--- src/rtl/pe_pkg.sv ---
// rtl/pe_pkg.sv - shared types, command words and layout helpers for the PE engine
//   pe_state_e      : host sequencer states
//   CMD_START/CLEAR : command words written to the BRAM command slot
//   half_words()    : matrix words in the BRAM image (N*N/2, two elements per word)
//   load_words()    : total words loaded by the host (matrix + vector)
package pe_pkg;

    typedef enum logic [2:0] {
        ST_IDLE,
        ST_LOAD,
        ST_CMD,
        ST_WAIT,
        ST_CLR,
        ST_READ,
        ST_FIN
    } pe_state_e;

    localparam logic [31:0] CMD_START = 32'h0000_5555;
    localparam logic [31:0] CMD_CLEAR = 32'h0000_0000;

    function automatic int half_words(input int n);
        return (n * n) / 2;
    endfunction

    function automatic int load_words(input int n);
        return half_words(n) + (n / 2);
    endfunction

endpackage

--- src/rtl/pe_host_seq_if.sv ---
// rtl/pe_host_seq_if.sv - input stream, result stream and BRAM port of the host sequencer
//   s_valid/s_ready/s_data : packed matrix/vector words into the sequencer
//   m_valid/m_ready/m_data : result words out of the sequencer
//   BRAM_*                 : shared BRAM port (byte addresses, one-cycle read latency)
//   master : sequencer side, slave : environment side
interface pe_host_seq_if;

    logic        s_valid;
    logic        s_ready;
    logic [31:0] s_data;

    logic        m_valid;
    logic        m_ready;
    logic [31:0] m_data;

    logic [31:0] BRAM_ADDR;
    logic        BRAM_EN;
    logic [3:0]  BRAM_WE;
    logic [31:0] BRAM_WRDATA;
    logic [31:0] BRAM_RDDATA;

    modport master (
        input  s_valid, s_data, m_ready, BRAM_RDDATA,
        output s_ready, m_valid, m_data, BRAM_ADDR, BRAM_EN, BRAM_WE, BRAM_WRDATA
    );

    modport slave (
        output s_valid, s_data, m_ready, BRAM_RDDATA,
        input  s_ready, m_valid, m_data, BRAM_ADDR, BRAM_EN, BRAM_WE, BRAM_WRDATA
    );

endinterface

--- src/rtl/pe_res_fifo.sv ---
// rtl/pe_res_fifo.sv - 2-entry 32-bit result FIFO
//   aclk, aresetn         : clock, asynchronous active-low reset
//   push, push_data       : write side (push accepted when not full, or when popping)
//   pop, pop_data         : read side (pop_data is the head, valid while !empty)
//   full, empty, count    : occupancy status
module pe_res_fifo (
    input  logic        aclk,
    input  logic        aresetn,
    input  logic        push,
    input  logic [31:0] push_data,
    input  logic        pop,
    output logic [31:0] pop_data,
    output logic        full,
    output logic        empty,
    output logic [1:0]  count
);

    logic [31:0] mem [2];
    logic        wr_ptr;
    logic        rd_ptr;
    logic        do_push;
    logic        do_pop;

    assign empty    = (count == 2'd0);
    assign full     = (count == 2'd2);
    assign do_pop   = pop && !empty;
    assign do_push  = push && (!full || do_pop);
    assign pop_data = mem[rd_ptr];

    always_ff @(posedge aclk or negedge aresetn) begin
        if (!aresetn) begin
            mem[0] <= '0;
            mem[1] <= '0;
            wr_ptr <= 1'b0;
            rd_ptr <= 1'b0;
            count  <= 2'd0;
        end else begin
            if (do_push) begin
                mem[wr_ptr] <= push_data;
                wr_ptr      <= ~wr_ptr;
            end
            if (do_pop) begin
                rd_ptr <= ~rd_ptr;
            end
            case ({do_push, do_pop})
                2'b10:   count <= count + 2'd1;
                2'b01:   count <= count - 2'd1;
                default: count <= count;
            endcase
        end
    end

endmodule

--- src/rtl/pe_host_seq.sv ---
// rtl/pe_host_seq.sv - host sequencer: load BRAM image, start PE, stream results back
//   aclk, aresetn : clock, asynchronous active-low reset
//   bus           : input stream, result stream and BRAM port (pe_host_seq_if.master)
//   go            : one-cycle start pulse, honoured only in IDLE
//   pe_done       : one-cycle completion pulse from the PE controller, honoured only in WAIT
//   busy          : high in every state except IDLE
//   xfer_done     : one-cycle pulse after the last result handshake
module pe_host_seq
    import pe_pkg::*;
#(
    parameter int VECTOR_SIZE = 64,
    parameter int ADDR_W      = 13,
    parameter int CMD_ADDR    = 4095,
    parameter int RES_BASE    = 0
) (
    input  logic         aclk,
    input  logic         aresetn,
    pe_host_seq_if.master bus,
    input  logic         go,
    input  logic         pe_done,
    output logic         busy,
    output logic         xfer_done
);

    localparam int                CNT_W   = $clog2(VECTOR_SIZE) + 1;
    localparam logic [ADDR_W-1:0] LAST_WR = ADDR_W'(load_words(VECTOR_SIZE) - 1);
    localparam logic [ADDR_W-1:0] CMD_WA  = ADDR_W'(CMD_ADDR);
    localparam logic [ADDR_W-1:0] RES_WA  = ADDR_W'(RES_BASE);
    localparam logic [CNT_W-1:0]  RD_LAST = CNT_W'(VECTOR_SIZE);

    pe_state_e         state;
    logic [ADDR_W-1:0] wr_cnt;
    logic [CNT_W-1:0]  rd_cnt;
    logic              inflight;
    logic              s_ready_q;
    logic              busy_q;
    logic              xfer_q;

    logic              wr_hs;
    logic              rd_issue;
    logic              read_last;
    logic              fifo_pop;
    logic              fifo_full;
    logic              fifo_empty;
    logic [1:0]        fifo_count;
    logic [31:0]       fifo_data;
    logic [2:0]        pending;
    logic [2:0]        limit;

    logic [ADDR_W-1:0] word_addr;
    logic              bram_en;
    logic [3:0]        bram_we;
    logic [31:0]       bram_wrdata;

    assign wr_hs    = (state == ST_LOAD) && bus.s_valid && s_ready_q;
    assign fifo_pop = bus.m_ready && !fifo_empty;

    // A result leaving the FIFO this cycle frees its slot for a read issued now;
    // without that credit the FIFO could never sustain one result per cycle.
    assign pending  = {1'b0, fifo_count} + {2'b0, inflight};
    assign limit    = 3'd2 + {2'b0, fifo_pop};
    assign rd_issue = (state == ST_READ) && (rd_cnt != RD_LAST) &&
                      (!fifo_full || fifo_pop) && (pending < limit);

    // Leave READ on the same edge as the final handshake so xfer_done follows it directly.
    assign read_last = (rd_cnt == RD_LAST) && !inflight &&
                       (fifo_empty || ((fifo_count == 2'd1) && fifo_pop));

    always_ff @(posedge aclk or negedge aresetn) begin
        if (!aresetn) begin
            state     <= ST_IDLE;
            wr_cnt    <= '0;
            rd_cnt    <= '0;
            inflight  <= 1'b0;
            s_ready_q <= 1'b0;
            busy_q    <= 1'b0;
            xfer_q    <= 1'b0;
        end else begin
            inflight <= rd_issue;
            case (state)
                ST_IDLE: begin
                    if (go) begin
                        wr_cnt    <= '0;
                        s_ready_q <= 1'b1;
                        busy_q    <= 1'b1;
                        state     <= ST_LOAD;
                    end
                end
                ST_LOAD: begin
                    if (wr_hs) begin
                        wr_cnt <= wr_cnt + 1'b1;
                        if (wr_cnt == LAST_WR) begin
                            s_ready_q <= 1'b0;
                            state     <= ST_CMD;
                        end
                    end
                end
                ST_CMD:  state <= ST_WAIT;
                ST_WAIT: begin
                    if (pe_done) begin
                        state <= ST_CLR;
                    end
                end
                ST_CLR: begin
                    rd_cnt <= '0;
                    state  <= ST_READ;
                end
                ST_READ: begin
                    if (rd_issue) begin
                        rd_cnt <= rd_cnt + 1'b1;
                    end
                    if (read_last) begin
                        xfer_q <= 1'b1;
                        state  <= ST_FIN;
                    end
                end
                ST_FIN: begin
                    xfer_q <= 1'b0;
                    busy_q <= 1'b0;
                    state  <= ST_IDLE;
                end
                default: state <= ST_IDLE;
            endcase
        end
    end

    // BRAM port is decoded from state so an asynchronous reset silences it at once.
    always_comb begin
        word_addr   = '0;
        bram_en     = 1'b0;
        bram_we     = 4'h0;
        bram_wrdata = '0;
        case (state)
            ST_LOAD: begin
                if (wr_hs) begin
                    word_addr   = wr_cnt;
                    bram_en     = 1'b1;
                    bram_we     = 4'hF;
                    bram_wrdata = bus.s_data;
                end
            end
            ST_CMD: begin
                word_addr   = CMD_WA;
                bram_en     = 1'b1;
                bram_we     = 4'hF;
                bram_wrdata = CMD_START;
            end
            ST_CLR: begin
                word_addr   = CMD_WA;
                bram_en     = 1'b1;
                bram_we     = 4'hF;
                bram_wrdata = CMD_CLEAR;
            end
            ST_READ: begin
                if (rd_issue) begin
                    word_addr = RES_WA + ADDR_W'(rd_cnt);
                    bram_en   = 1'b1;
                end
            end
            default: begin
                bram_en = 1'b0;
            end
        endcase
    end

    pe_res_fifo u_res_fifo (
        .aclk      (aclk),
        .aresetn   (aresetn),
        .push      (inflight),
        .push_data (bus.BRAM_RDDATA),
        .pop       (fifo_pop),
        .pop_data  (fifo_data),
        .full      (fifo_full),
        .empty     (fifo_empty),
        .count     (fifo_count)
    );

    assign bus.s_ready     = s_ready_q;
    assign bus.m_valid     = !fifo_empty;
    assign bus.m_data      = fifo_data;
    assign bus.BRAM_ADDR   = {{(30 - ADDR_W){1'b0}}, word_addr, 2'b00};
    assign bus.BRAM_EN     = bram_en;
    assign bus.BRAM_WE     = bram_we;
    assign bus.BRAM_WRDATA = bram_wrdata;
    assign busy            = busy_q;
    assign xfer_done       = xfer_q;

endmodule

--- src/flat_wrapper.sv ---
// flat-port wrapper written by rule: the top's interface ports become plain ports
module pe_host_seq_flat import pe_pkg::*;
#(
    parameter int VECTOR_SIZE = 64,
    parameter int ADDR_W      = 13,
    parameter int CMD_ADDR    = 4095,
    parameter int RES_BASE    = 0
)
  (aclk, aresetn, go, pe_done, busy, xfer_done, bus_s_valid, bus_s_data, bus_m_ready, bus_BRAM_RDDATA, bus_s_ready, bus_m_valid, bus_m_data, bus_BRAM_ADDR, bus_BRAM_EN, bus_BRAM_WE, bus_BRAM_WRDATA);
  pe_host_seq_if bus_i ();
  input  logic aclk;
  input  logic aresetn;
  input  logic go;
  input  logic pe_done;
  output logic busy;
  output logic xfer_done;
  input wire logic [$bits(bus_i.s_valid)-1:0] bus_s_valid;
  input wire logic [$bits(bus_i.s_data)-1:0] bus_s_data;
  input wire logic [$bits(bus_i.m_ready)-1:0] bus_m_ready;
  input wire logic [$bits(bus_i.BRAM_RDDATA)-1:0] bus_BRAM_RDDATA;
  output wire logic [$bits(bus_i.s_ready)-1:0] bus_s_ready;
  output wire logic [$bits(bus_i.m_valid)-1:0] bus_m_valid;
  output wire logic [$bits(bus_i.m_data)-1:0] bus_m_data;
  output wire logic [$bits(bus_i.BRAM_ADDR)-1:0] bus_BRAM_ADDR;
  output wire logic [$bits(bus_i.BRAM_EN)-1:0] bus_BRAM_EN;
  output wire logic [$bits(bus_i.BRAM_WE)-1:0] bus_BRAM_WE;
  output wire logic [$bits(bus_i.BRAM_WRDATA)-1:0] bus_BRAM_WRDATA;
  assign bus_i.s_valid = bus_s_valid;
  assign bus_i.s_data = bus_s_data;
  assign bus_i.m_ready = bus_m_ready;
  assign bus_i.BRAM_RDDATA = bus_BRAM_RDDATA;
  assign bus_s_ready = bus_i.s_ready;
  assign bus_m_valid = bus_i.m_valid;
  assign bus_m_data = bus_i.m_data;
  assign bus_BRAM_ADDR = bus_i.BRAM_ADDR;
  assign bus_BRAM_EN = bus_i.BRAM_EN;
  assign bus_BRAM_WE = bus_i.BRAM_WE;
  assign bus_BRAM_WRDATA = bus_i.BRAM_WRDATA;
  pe_host_seq #(.VECTOR_SIZE(VECTOR_SIZE), .ADDR_W(ADDR_W), .CMD_ADDR(CMD_ADDR), .RES_BASE(RES_BASE)) u_core (.aclk(aclk), .aresetn(aresetn), .bus(bus_i), .go(go), .pe_done(pe_done), .busy(busy), .xfer_done(xfer_done));
endmodule
--- config.mk ---
export PLATFORM = ihp-sg13g2
export DESIGN_NAME = pe_host_seq_flat
export DESIGN_NICKNAME = d
export VERILOG_FILES = /design/src/rtl/pe_pkg.sv /design/src/rtl/pe_host_seq_if.sv /design/src/rtl/pe_res_fifo.sv /design/src/rtl/pe_host_seq.sv /design/src/flat_wrapper.sv
export SDC_FILE = /design/constraint.sdc
export NUM_CORES = 1
export LEC_CHECK = 0
export BUFFER_PORTS_ARGS = -buffer_cell sg13g2_buf_2
export CORE_UTILIZATION = 55
export CTS_BUF_LIST = sg13g2_buf_4
export DETAILED_ROUTE_END_ITERATION = 10
export PLACE_DENSITY = 0.83
export SLEW_MARGIN = 40
export SYNTH_ARGS = -nofsm -noshare
export SYNTH_HDL_FRONTEND = slang
export SYNTH_SLANG_ARGS = --single-unit
--- constraint.sdc ---
create_clock -name aclk -period 3.15 [get_ports aclk]
set_input_delay 0.63 -clock aclk [delete_from_list [all_inputs] [get_ports aclk]]
set_output_delay 0.63 -clock aclk [all_outputs]
set_load 0.02 [all_outputs]
-- Word-level counts from Yosys, hierarchy flattened
Index checks and enable logic that the tools add are counted.
- output and inout port bits: 105
- flip-flop bits (word level): 95
- bits of input ports: 70
- bitwise operators: 4
- reduce and logical (&&, ||, !) cells: 32
- magnitude comparators: 4
- multiplexer cells: 35
- equality and inequality tests: 19
- add/subtract/negate cells: 6
- operators by type and width (kind ; count):
    32-bit two-way mux ; 5
    64-bit bitwise mux ; 1
    32-bit one-hot mux with 2 select lines ; 1
    13-bit two-way mux ; 3
    13-bit one-hot mux with 3 select lines ; 1
    32-bit demux with 1-bit select ; 1
    13-bit one-hot mux with 2 select lines ; 1
    3-bit one-hot mux with 6 select lines ; 1
    3-bit two-way mux ; 5
    7-bit two-way mux ; 2
    7-bit one-hot mux with 2 select lines ; 1
    13-bit by 1-bit adder with 13-bit output (second input constant) ; 1
    13-bit by 12-bit == test with 1-bit output (second input constant) ; 1
    1-bit logical AND ; 12
    2-bit nonzero test ; 5
    3-bit == test (second input constant) ; 3
    4-bit one-hot mux with 2 select lines ; 1
    7-bit by 1-bit adder with 7-bit output (second input constant) ; 1
    7-bit == test (second input constant) ; 1
    7-bit inequality test (second input constant) ; 1
    3-bit by 2-bit == test with 1-bit output (second input constant) ; 2
    1-bit two-way mux ; 6
    2-bit by 1-bit inequality test with 1-bit output (second input constant) ; 3
    2-bit inequality test (second input constant) ; 3
    25 further kinds ; 38

-- Depth between registers and ports, before layout
Gate-level depths: netlist of run 1.
- word-level depth: 8
- gate-level depth with buffers: 7
- depth with buffers taken out: 4

-- Modules after synthesis
From an unflattened synthesis of run 1, not the netlist that was laid out.
- cell total of the unflattened synthesis: 449
- area total of the unflattened synthesis: 9189.7 µm²
- modules (own cells, without submodules) (module ; instances ; area an instance (µm²) ; cells an instance ; seq. area each (µm²)):
    pe_res_fifo ; 1 ; 5635.5 ; 197 ; 3331.2
    pe_host_seq ; 1 ; 3554.3 ; 252 ; 1322.7

-- Worst setup path before layout of run 1
No wires, ideal clock.
- path kind: input port to output port
- from: in bus_m_ready
- to: out bus_BRAM_ADDR[3]
- setup slack: 1214 ps
- stages on the path: 7
- data required time: 2520 ps
- arrival time: 1306 ps
- buffers on the path: 3
- cells stage by stage: nor2b_1 buf_4 o21ai_1 buf_2 nand3b_1 buf_4 o21ai_1
- longest elaborated chain between the ends: 6
- elaborated cells on any way between the ends: 8
- those cells by class: add/sub: 1; order compare: 1; mux: 2; reduce/logical: 4
- ends and longest elaborated chain (element ; line ; RTL):
    start, declared ; flat_wrapper.sv:19 ; input wire logic [$bits(bus_i.m_ready)-1:0] bus_m_ready;
    1-bit logical AND (*) ; pe_host_seq.sv:56 ; assign fifo_pop = bus.m_ready && !fifo_empty;
    2-bit by 1-bit adder with 3-bit output or 1-bit logical OR (tied branches) ; pe_host_seq.sv:61, pe_host_seq.sv:63 ;
    3-bit < comparator or 1-bit logical AND (tied branches) ; pe_host_seq.sv:63, pe_host_seq.sv:62 ;
    1-bit logical AND (*) ; pe_host_seq.sv:63 ; (!fifo_full || fifo_pop) && (pending < limit);
    7-bit two-way mux (*) ; pe_host_seq.sv:155 ; if (rd_issue) begin
    13-bit one-hot mux with 3 select lines (*) ; pe_host_seq.sv:133 ; case (state)
    end, declared ; flat_wrapper.sv:24 ; output wire logic [$bits(bus_i.BRAM_ADDR)-1:0] bus_BRAM_ADDR;
Every way passes the cells marked *; elsewhere a longest branch is shown, timed or not.

-- Final worst setup path of run 1
Ends and elaborated chain as after synthesis.

==> results of run 1 <==
==> registers in the layout, summed over array words and instances, names as in the netlist <==
register / cells
u_core.xfer_done: 1
u_core.state: 3
u_core.u_res_fifo.count: 2
u_core.wr_cnt: 13
u_core.inflight: 1
u_core.u_res_fifo.wr_ptr: 1
u_core.busy: 1
u_core.bus.s_ready: 1
u_core.rd_cnt: 7
u_core.u_res_fifo.rd_ptr: 1
u_core.u_res_fifo.mem: 64
==> cells by family after synthesis <==
kind of cell	synth area share, %
and+or+nand+nor	13.5
AOI/OAI and AO/OA	6.58
DFF	49.8
muxes	21.4
other	0.0776
xor gates and xnor gates	0.311
buffers and inverters	8.42
==> layer usage <==
layer	vias up	part of all wire [%]	wire (um)
Metal4	2	2.2	419
Metal1	2032	-	-
Metal3	89	46	8600
Metal2	1893	52	9780
Metal5	-	0.053	10
==> worst max-delay path, stage by stage <==
cell	delay, ns
buf_2	0.08
nor2b_1	0.11
o21ai_1	0.34
nand3b_1	0.42
o21ai_1	0.17
buf_2	0.15
==> worst max-delay path by stage <==
stage	from	depth (start not counted)	end	slack, ns
after floorplan	bus_m_ready	7	bus_BRAM_ADDR[3]	1.21
after global placement	bus_m_ready	6	bus_BRAM_ADDR[7]	0.78
after detailed placement	bus_m_ready	6	bus_BRAM_ADDR[3]	0.64
after CTS	bus_m_ready	6	bus_BRAM_ADDR[3]	0.64
after global routing	bus_m_ready	6	bus_BRAM_ADDR[3]	0.50
final	bus_m_ready	6	bus_BRAM_ADDR[3]	0.62
==> stage by stage <==
stage,instances,cell area (um^2)
detailed placement,639,10500
floorplan,494,9480
CTS,657,10800
finish,657,10800
global placement,639,10500
global route,657,10800
==> where the power goes <==
group | switching [mW] | total [mW] | internal [mW]
Clock | 0.250 | 0.448 | 0.198
Sequential | 0.248 | 2.66 | 2.41
Combinational | 1.03 | 2.07 | 1.04
Total | 1.52 | 5.17 | 3.65
==> area by class of cell <==
type | instances | area [um^2]
fillers | 806 | 5950
flip-flops and latches | 95 | 4650
multi-input cells | 308 | 3900
repair buffers | 201 | 1740
clock buffers | 17 | 247
tie cells | 19 | 138
inverters | 16 | 87.1
clock inverters | 1 | 5.44
==> cells in the final DEF (no fill, tap or decap), drive strengths merged <==
cell type,Yosys,layout
buf,56,218
mux2,110,110
dfrbpq,95,95
and2,36,36
nor2,28,28
o21ai,21,21
tielo,1,19
a21oi,19,19
inv,16,17
a21o,16,16
nand2,14,14
nand2b,12,12
nand3,9,9
nor4,8,8
nor3,8,8
nand4,6,6
nor2b,4,4
nand3b,4,4
or2,3,3
or3,3,3
a221oi,3,3
and4,2,2
xnor2,2,2
==> summary.md, run 1 <==
| Metric | Value |
|---|---|
| Metal4 global-route usage | `less than 1%` |
| Setup TNS | `0 ns` |
| CTS Buf Count | `17` |
| Max Freq | `a little under 400 MHz` |
| Critical R2R Launch | `u_core.u_res_fifo.count[0]` |
| Ratio of cells with drive above 1 in the final layout | `27.4%` |
| DP Worst Slack | `approximately 0.64 ns` |
| Core Area | `16700 um^2` |
| Final hold slack | `approximately 0.31 ns` |
| Reg2Reg Setup Slack | `~1.6 ns` |
| CP required | `about 2.5 ns` |
| Die W | `between 150 and 200 um` |
| Mapped Cells | `roughly 480` |
| Clock sink count | `between 90 and 100` |
| Cell count of the worst hold path | `1` |
| Pin count of the biggest net entering global routing | `17` |
| Global routing's busiest layer | `Metal2` |
| Area Overhead vs Synth | `15.2%` |
| Hold Buf Count CTS | `0` |
| GR Overflow Total | `0` |
| Yosys Warn Count | `1` |
| Vias | `around 4000` |
| CP max FO | `8` |
| Initial core utilization | `around 56%` |
| PortBufs | `155` |
| Final Max Slew Viols | `0` |
| Starting DRT DRC Count | `about 210` |
| Outcome | `finished with violations` |
| WP data arrival | `approximately 1.9 ns` |
| Maxcap violations | `0` |
| Register area share after synthesis | `49.8%` |
| Post-DRT Antenna Nets | `0` |
| First-pass iteration count of the detailed router | `6` |
| Count leader, synth | `mux2_1` |
| Cell area after synthesis | `9350 um^2` |
| Total GRT Usage | `between 9 and 10%` |
| Area contributors post-synth | `dfrbpq_1 (50%), mux2_1 (21%), and2_1 (3.5%), buf_8 (3.0%), buf_1 (2.2%)` |
| Nets | `728` |
| Final core utilization | `between 60% and 70%` |
| Clock Pin Slew Worst Setup and Hold Paths | `about 0.05 ns` |
| CP startpoint kind | `primary input` |
| Netlist cell types | `31` |
| Yosys top cell area share | `49.8%` |
| Syn avg cell area | `about 20 um^2` |
| Die Height | `approximately 170 um` |
| Hold Crit Class | `reg2reg` |
| Cell leakage power | `444 nW` |
| Max clock buf depth | `2` |
| Hold_sp | `u_core.u_res_fifo.wr_ptr` |
| CTS Root Cell | `buf_4` |
| RSZ-0062 raised after global routing | `false` |
| Primary FF master, synth | `dfrbpq_1` |
| Max-fanout violation count | `1` |
| Endpoint class of the critical path | `primary output` |
| Hold endpoint | `u_core.u_res_fifo.wr_ptr` |
| Worst Tran Pin Value | `~0.38 ns` |
| DRC | `0` |
| Routing usage on Metal2 | `between 20% and 30%` |
| Total power | `5.17 mW` |
| Metal3 Use GR | `14.5%` |
| Later-pin clock latency in the skew report | `just under 0.3 ns` |
| Initial antenna violation count | `0` |
| Hpwl dp | `15.2 mm` |
| H-tree Lvls | `4` |
| Fin crit share | `about four fifths` |
| Fin worst setup slack | `0.619 ns` |
| Post-cts resize count | `0` |
| Minimum clock period | `roughly 2.5 ns` |
| VDD IR max | `3.50 mV` |
| Crit Path Category | `in2out` |
| FP Rows | `34` |
| Routed Wire Length | `between 15 and 20 mm` |
| Leading area contributor after synthesis | `dfrbpq_1` |
| Final Skew | `between 0.005 and 0.006 ns` |
| Hold Vio Cnt, Final | `0` |
| Post-CTS Setup Inserts | `0` |
| TAP cells | `0` |
| Die area | `27300 um^2` |
| Number of global-route vias before repair | `4245` |
| FF-to-FF path depth | `7` |
| Via/cell ratio | `~6.1` |
| Routed len/inst | `about 29 um` |
| CTS tree | `built` |
| Final setup fails | `0` |
| End of the worst register-to-register path | `u_core.u_res_fifo.mem[40]` |
| I/O pins | `between 150 and 200` |
| Synth Register Bits | `between 90 and 100` |
| GPL Wtd Cong | `between 0.6 and 0.7` |
| Antenna cells | `0` |
| Slew HR | `a little under nine tenths` |
| Failing checks | `max-fanout violations` |
| Synth top cells by count | `mux2_1 (110), dfrbpq_1 (95), and2_1 (36), buf_1 (28), nor2_1 (26)` |
| First-pass GRT wire length | `~29 mm` |
| PwrDens | `480 nW/um^2` |
(Power assumes the default switching activity.)
==> run 2, diff against run 1 <==
Settings changed: CORE_UTILIZATION 55 to 54, PLACE_DENSITY 0.83 to 0.82.
Clock period 3.15 ns to 2.44 ns, I/O delays scaled along.
==> run 2 against run 1 <==
Net effect:
- the run still ends with max-fanout violations unresolved
- setup slack worse by 0.31 ns
- global-route usage down 0.43 points
- utilization down 0.35 points
- hold slack better by 0.0056 ns
- largest cell class unchanged
- largest power group unchanged
==> summary.md, run 2 (synthesized netlist as in run 1, its figures left out) <==
| Metric | Value |
|---|---|
| FF-to-FF path depth | `7 (unchanged)` |
| Post-cts resize count | `0 (unchanged)` |
| Via/cell ratio | `5.96 (-2.5%)` |
| RSZ-0062 raised after global routing | `false` |
| PwrDens | `618 nW/um^2 (+29%)` |
| Post-Layout Cell Count | `659 (+0.30%)` |
| Routed Wire Length | `18.3 mm (-3.0%)` |
| H-tree Lvls | `4 (unchanged)` |
| Clock sink count | `95 (unchanged)` |
| Die W | `167 um (+0.73%)` |
| Post-DRT Antenna Nets | `0 (unchanged)` |
| Most frequent CP cell | `buf_1` |
| Total power | `6.66 mW (+29%)` |
| Ratio of cells with drive above 1 in the final layout | `27.3% (-0.083 points)` |
| Fin crit share | `87.5%` |
| Area Overhead vs Synth | `15.5%` |
| I/O pins | `175 (unchanged)` |
| Top Registers | `u_core.u_res_fifo.mem x64, u_core.wr_cnt x13, u_core.rd_cnt x7` |
| Clock Pin Slew Worst Setup and Hold Paths | `0.05 ns (about the same)` |
| Hold_sp | `u_core.u_res_fifo.wr_ptr` |
| Fill cell count | `814 (+0.99%)` |
| Hpwl dp | `14.8 mm (-2.7%)` |
| Number of flip-flops under the largest register name | `64 (unchanged)` |
| Slew HR | `87.6% (+2.6 points)` |
| Max clock buf depth | `2 (unchanged)` |
| Vias | `3927 (-2.2%)` |
| PortBufs | `155 (unchanged)` |
| Die area | `27700 um^2 (+1.5%)` |
| Most common cell after layout, fill and taps aside | `buf_2` |
| TAP cells | `0 (unchanged)` |
| Post-CTS Setup Inserts | `0 (unchanged)` |
| First-pass iteration count of the detailed router | `4 (-2)` |
| CP startpoint | `u_core.state[2]` |
| Max-fanout violation count | `1 (unchanged)` |
| Crit Path Category | `reg2out` |
| DRC | `0 (unchanged)` |
| Number of global-route vias before repair | `4140 (-2.5%)` |
| CP max FO | `8 (unchanged)` |
| GPL Wtd Cong | `0.623 (-1.0%)` |
| Setup TNS | `0 ns (unchanged)` |
| Minimum clock period | `~2.1 ns` |
| Hold Crit Class | `reg2reg` |
| Max Freq | `~470 MHz` |
| Final setup fails | `0 (unchanged)` |
| GR Overflow Total | `0 (unchanged)` |
| Largest delay contributor family on the critical path | `buffers and inverters` |
| VDD IR max | `8.46 mV (+140%)` |
| Outcome | `finished with violations` |
| Final Skew | `0.00694 ns (+0.00148 ns)` |
| Final core utilization | `64.1% (-0.35 points)` |
| Cell leakage power | `451 nW (+1.6%)` |
| CP startpoint kind | `flip-flop` |
| Pin count of the biggest net entering global routing | `17 (unchanged)` |
| CP required | `1.95 ns (-0.57 ns)` |
| Worst Tran Pin Value | `0.310 ns (-0.0658 ns)` |
| CP cell instances | `buf_1 > nand2b_2 > nor3_2 > buf_1 > buf_1 > a21oi_1 > o21ai_1 > buf_2` |
| Endpoint class of the critical path | `primary output` |
| Starting DRT DRC Count | `158 (-25%)` |
| Worst path bufs/invs | `4 (+2)` |
| Initial core utilization | `55.5% (-0.41 points)` |
| Slowest cell on the critical path | `dfrbpq_1` |
| Maxcap violations | `0 (unchanged)` |
| CTS Buf Count | `17 (unchanged)` |
| Total GRT Usage | `8.87% (-0.43 points)` |
| Critical R2R Launch | `u_core.u_res_fifo.count[1]` |
| Final Max Slew Viols | `0 (unchanged)` |
| Most frequent cells in the layout | `buf_2 (155), mux2_1 (110), dfrbpq_1 (95)` |
| CTS Root Cell | `buf_4` |
| Reg2Reg Setup Slack | `0.96 ns (-0.66 ns)` |
| Largest register by flop count | `u_core.u_res_fifo.mem` |
| Failing checks | `max-fanout violations` |
| FP Rows | `34 (unchanged)` |
| CP endpoint | `bus_BRAM_ADDR[6]` |
| CP Depth | `8 (+2)` |
| Dpl cells | `641 (+0.31%)` |
| Final hold slack | `0.315 ns (+0.00562 ns)` |
| Max incr delay on CP | `0.21 ns (-0.21 ns)` |
| Hold Buf Count CTS | `0 (unchanged)` |
| Nets | `730 (+0.27%)` |
| Die Height | `167 um (+0.73%)` |
| Later-pin clock latency in the skew report | `0.28 ns (about the same)` |
| First-pass GRT wire length | `28.4 mm (-0.95%)` |
| CTS tree | `built` |
| Hold Vio Cnt, Final | `0 (unchanged)` |
| End of the worst register-to-register path | `u_core.u_res_fifo.mem[16]` |
| Core Area | `16800 um^2 (+0.74%)` |
| WP data arrival | `1.65 ns (-0.25 ns)` |
| Initial antenna violation count | `0 (unchanged)` |
| Antenna cells | `0 (unchanged)` |
| Routed len/inst | `27.7 um (-3.3%)` |
run 2: cell types whose count changed in the layout (fill, tap and decap cells not counted):
| cell | change |
|---|---|
| buf_1 | +2 |
| buf_2 | -1 |
| buf_4 | +1 |
run 2: per-layer routing:
metal	track usage [%]	wire, um
Metal2	22.5	9700
Metal3	14.0	8270
Metal4	0	283
Metal5	0	2
run 2: how the worst min path moves through the flow:
stage               cells after the start  slack [ns]                        end
global route                            1        0.33  u_core.u_res_fifo.mem[37]
global placement                        2        0.29           u_core.xfer_done
floorplan                               1        0.28   u_core.u_res_fifo.wr_ptr
CTS                                     2        0.31           u_core.xfer_done
finish                                  1        0.32   u_core.u_res_fifo.wr_ptr
detailed placement                      2        0.30           u_core.xfer_done
run 2: power breakdown:
| part | internal, mW | switching, mW | total, mW |
|---|---|---|---|
| clock network | 0.256 | 0.321 | 0.577 |
| logic | 1.35 | 1.31 | 2.66 |
| registers | 3.11 | 0.315 | 3.43 |
| total | 4.72 | 1.95 | 6.66 |
run 2: final cells by class:
cell class | count | area [um^2] | area share (%)
Tie cell | 19 | 138 | 1.28
Timing Repair Buffer | 203 | 1760 | 16.3
Multi-Input combinational cell | 308 | 3900 | 36.1
Sequential cell | 95 | 4650 | 43.1
Inverter | 16 | 87.1 | 0.807
Clock buffer | 17 | 247 | 2.29
Clock inverter | 1 | 5.44 | 0.0504
run 2: stage by stage:
stage,instance area (um^2),worst slack [ns]
after floorplan,9480,0.788
after global placement,10500,0.544
after detailed placement,10500,0.437
after CTS,10800,0.309
after global routing,10800,0.170
final,10800,0.304
==> run 3, diff against run 2 <==
Settings changed: CAP_MARGIN set to 20, SETUP_SLACK_MARGIN set to 0.5, SLEW_MARGIN 40 to unset.
==> run 3 against run 2 <==
Net effect:
- the flow still finishes with violations (max-fanout violations)
- first-iteration DRC count is 17% higher
- final cell count increased by 1.8%
- clock-buffer cell count did not move
- combinational power increased by 3%
- highest routed layer is now Metal4
==> summary.md, run 3 (synthesized netlist as in run 1, its figures left out) <==
| Metric | Value |
|---|---|
| Outcome | `finished with violations` |
| Failing checks | `max-fanout violations` |
| Reg2Reg Setup Slack | `0.97 ns (about the same)` |
| Total GRT Usage | `8.89% (+0.028 points)` |
| VDD IR max | `8.81 mV (+4.1%)` |
| Setup TNS | `0 ns (unchanged)` |
| Final Skew | `0.00575 ns (-0.00119 ns)` |
| FF-to-FF path depth | `7 (unchanged)` |
| Hold endpoint | `u_core.u_res_fifo.wr_ptr` |
| Die W | `167 um (unchanged)` |
| CTS tree | `built` |
| DR top layer | `Metal4` |
| Initial core utilization | `55.5% (unchanged)` |
| Clock sink count | `95 (unchanged)` |
| End of the worst register-to-register path | `u_core.u_res_fifo.mem[16]` |
| Max Freq | `548 MHz (+17%)` |
| Via/cell ratio | `5.90 (-1.0%)` |
| CP required | `1.95 ns (about the same)` |
| Endpoint class of the critical path | `primary output` |
| Fill cell count | `803 (-1.4%)` |
| Die Height | `167 um (unchanged)` |
| Clock Pin Slew Worst Setup and Hold Paths | `0.05 ns (about the same)` |
| Antenna cells | `0 (unchanged)` |
| First-pass iteration count of the detailed router | `4 (unchanged)` |
| Ratio of cells with drive above 1 in the final layout | `29.2% (+1.9 points)` |
| Maxcap violations | `0 (unchanged)` |
| Hold_sp | `u_core.u_res_fifo.wr_ptr` |
| Hold Crit Class | `reg2reg` |
| Routed Wire Length | `18.4 mm (+0.62%)` |
| Core Area | `16800 um^2 (unchanged)` |
| Later-pin clock latency in the skew report | `0.28 ns (about the same)` |
| Post-DRT Antenna Nets | `0 (unchanged)` |
| FF/Latch Area | `4660 um^2 (about the same)` |
| First-pass GRT wire length | `28.5 mm (+0.23%)` |
| GPL Wtd Cong | `0.623 (unchanged)` |
| Starting DRT DRC Count | `185 (+17%)` |
| Final Max Slew Viols | `0 (unchanged)` |
| CTS Root Cell | `buf_4` |
| Area Overhead vs Synth | `17.2%` |
| I/O pins | `175 (unchanged)` |
| WP data arrival | `1.34 ns (-0.31 ns)` |
| Area of the multi-input gates | `3900 um^2 (+0.14%)` |
| Number of global-route vias before repair | `4145 (+0.12%)` |
| PwrDens | `615 nW/um^2 (-0.37%)` |
| Cell leakage power | `444 nW (-1.6%)` |
| Routed wl Metal4 | `255 um (-9.9%)` |
| Number of flip-flops under the largest register name | `64 (unchanged)` |
| Initial antenna violation count | `0 (unchanged)` |
| Nets | `742 (+1.6%)` |
| Routed len/inst | `27.4 um (-1.2%)` |
| CP max FO | `8 (unchanged)` |
| DRC | `0 (unchanged)` |
| Max clock buf depth | `2 (unchanged)` |
| Worst Tran Pin Value | `0.306 ns (-0.00376 ns)` |
| Cell count of the worst hold path | `1 (unchanged)` |
| RSZ-0062 raised after global routing | `false` |
| H-tree Lvls | `4 (unchanged)` |
| Largest register by flop count | `u_core.u_res_fifo.mem` |
| Hpwl dp | `14.8 mm (unchanged)` |
| TAP cells | `0 (unchanged)` |
| GR Overflow Total | `0 (unchanged)` |
| Die area | `27700 um^2 (unchanged)` |
| Minimum clock period | `1.83 ns (-0.309 ns)` |
| PortBufs | `155 (unchanged)` |
| Most frequent cells in the layout | `buf_2 (162), mux2_1 (110), dfrbpq_1 (93)` |
| Top Registers | `u_core.u_res_fifo.mem x64, u_core.wr_cnt x13, u_core.rd_cnt x7` |
| Critical R2R Launch | `u_core.u_res_fifo.count[1]` |
| Pin count of the biggest net entering global routing | `17 (unchanged)` |
| Vias | `3958 (+0.79%)` |
| CP startpoint kind | `flip-flop` |
| Fin crit share | `74.9% (-13 points)` |
| Crit Path Category | `reg2out` |
| Slew HR | `87.8% (+0.15 points)` |
| CTS Buf Count | `17 (unchanged)` |
| Final setup fails | `0 (unchanged)` |
| Most common cell after layout, fill and taps aside | `buf_2` |
| FP Rows | `34 (unchanged)` |
| Max-fanout violation count | `1 (unchanged)` |
| Hold Vio Cnt, Final | `0 (unchanged)` |
| DRT Metal2 WL | `9.79 mm (+0.96%)` |
| Metal3 wire len | `8.32 mm (+0.62%)` |
| Final hold slack | `0.315 ns (-0.000156 ns)` |
-- run 3: cell count changes in the layout (fill, tap and decap cells not counted), sizes merged --
cell,change
buf,+12
-- run 3: how the worst max path moves through the flow --
| stage | start | end | slack, ns |
|---|---|---|---|
| after CTS | u_core.state[2] | bus_BRAM_ADDR[6] | 0.50 |
| final | u_core.state[2] | bus_BRAM_WRDATA[25] | 0.61 |
| after detailed placement | bus_m_ready | bus_BRAM_ADDR[6] | 0.44 |
| after global placement | bus_m_ready | bus_BRAM_ADDR[3] | 0.54 |
| after global routing | u_core.state[2] | bus_BRAM_WRDATA[8] | 0.50 |
| after floorplan | bus_m_ready | bus_BRAM_ADDR[3] | 0.79 |
-- run 3: final cells by class --
type / instances / share of cell area, %
Clock buffer: 17 / 2.25
Clock inverter: 1 / 0.0497
Inverter: 16 / 0.795
Multi-Input combinational cell: 308 / 35.6
Sequential cell: 95 / 42.5
Tie cell: 19 / 1.26
Timing Repair Buffer: 215 / 17.5
-- run 3: critical path, stage by stage (launching register included) --
cell	delay (ns)
dfrbpq_2	0.21
buf_4	0.09
nand2b_2	0.13
nor3_2	0.14
buf_4	0.16
buf_2	0.12
and2_1	0.11
buf_2	0.10
-- run 3: layer usage --
layer | global-route usage (%) | vias to the layer above
Metal5 | 0 | -
Metal4 | 0 | 0
Metal3 | 14.1 | 53
Metal2 | 22.5 | 1843
Metal1 | - | 2062
-- run 3: per-stage QoR --
stage	setup WS (ns)	util (%)	power, mW	cell area [um^2]	cells
6_report	0.614	65.0	6.74	11000	671
5_1_grt	0.502	65.0	7.09	11000	671
4_1_cts	0.498	64.4	6.73	10800	662
3_5_place_dp	0.437	62.6	6.12	10500	641
3_3_place_gp	0.544	62.6	6.03	10500	641
2_1_floorplan	0.788	-	5.41	9480	494
-- run 3: repair_timing --
| action | in CTS | in global routing |
|---|---|---|
| hold buffers | 0 | 0 |
| setup endpoints to repair | 40 | 43 |
| setup buffers | 3 | 9 |
| gates resized for setup | 11 | 10 |
| pin swaps | 1 | 2 |
-- run 3: where the power goes --
| part | switching (mW) | internal, mW | total, mW |
|---|---|---|---|
| clock | 0.321 | 0.256 | 0.576 |
| combinational | 1.33 | 1.40 | 2.73 |
| sequential | 0.316 | 3.11 | 3.43 |
| total | 1.97 | 4.77 | 6.74 |
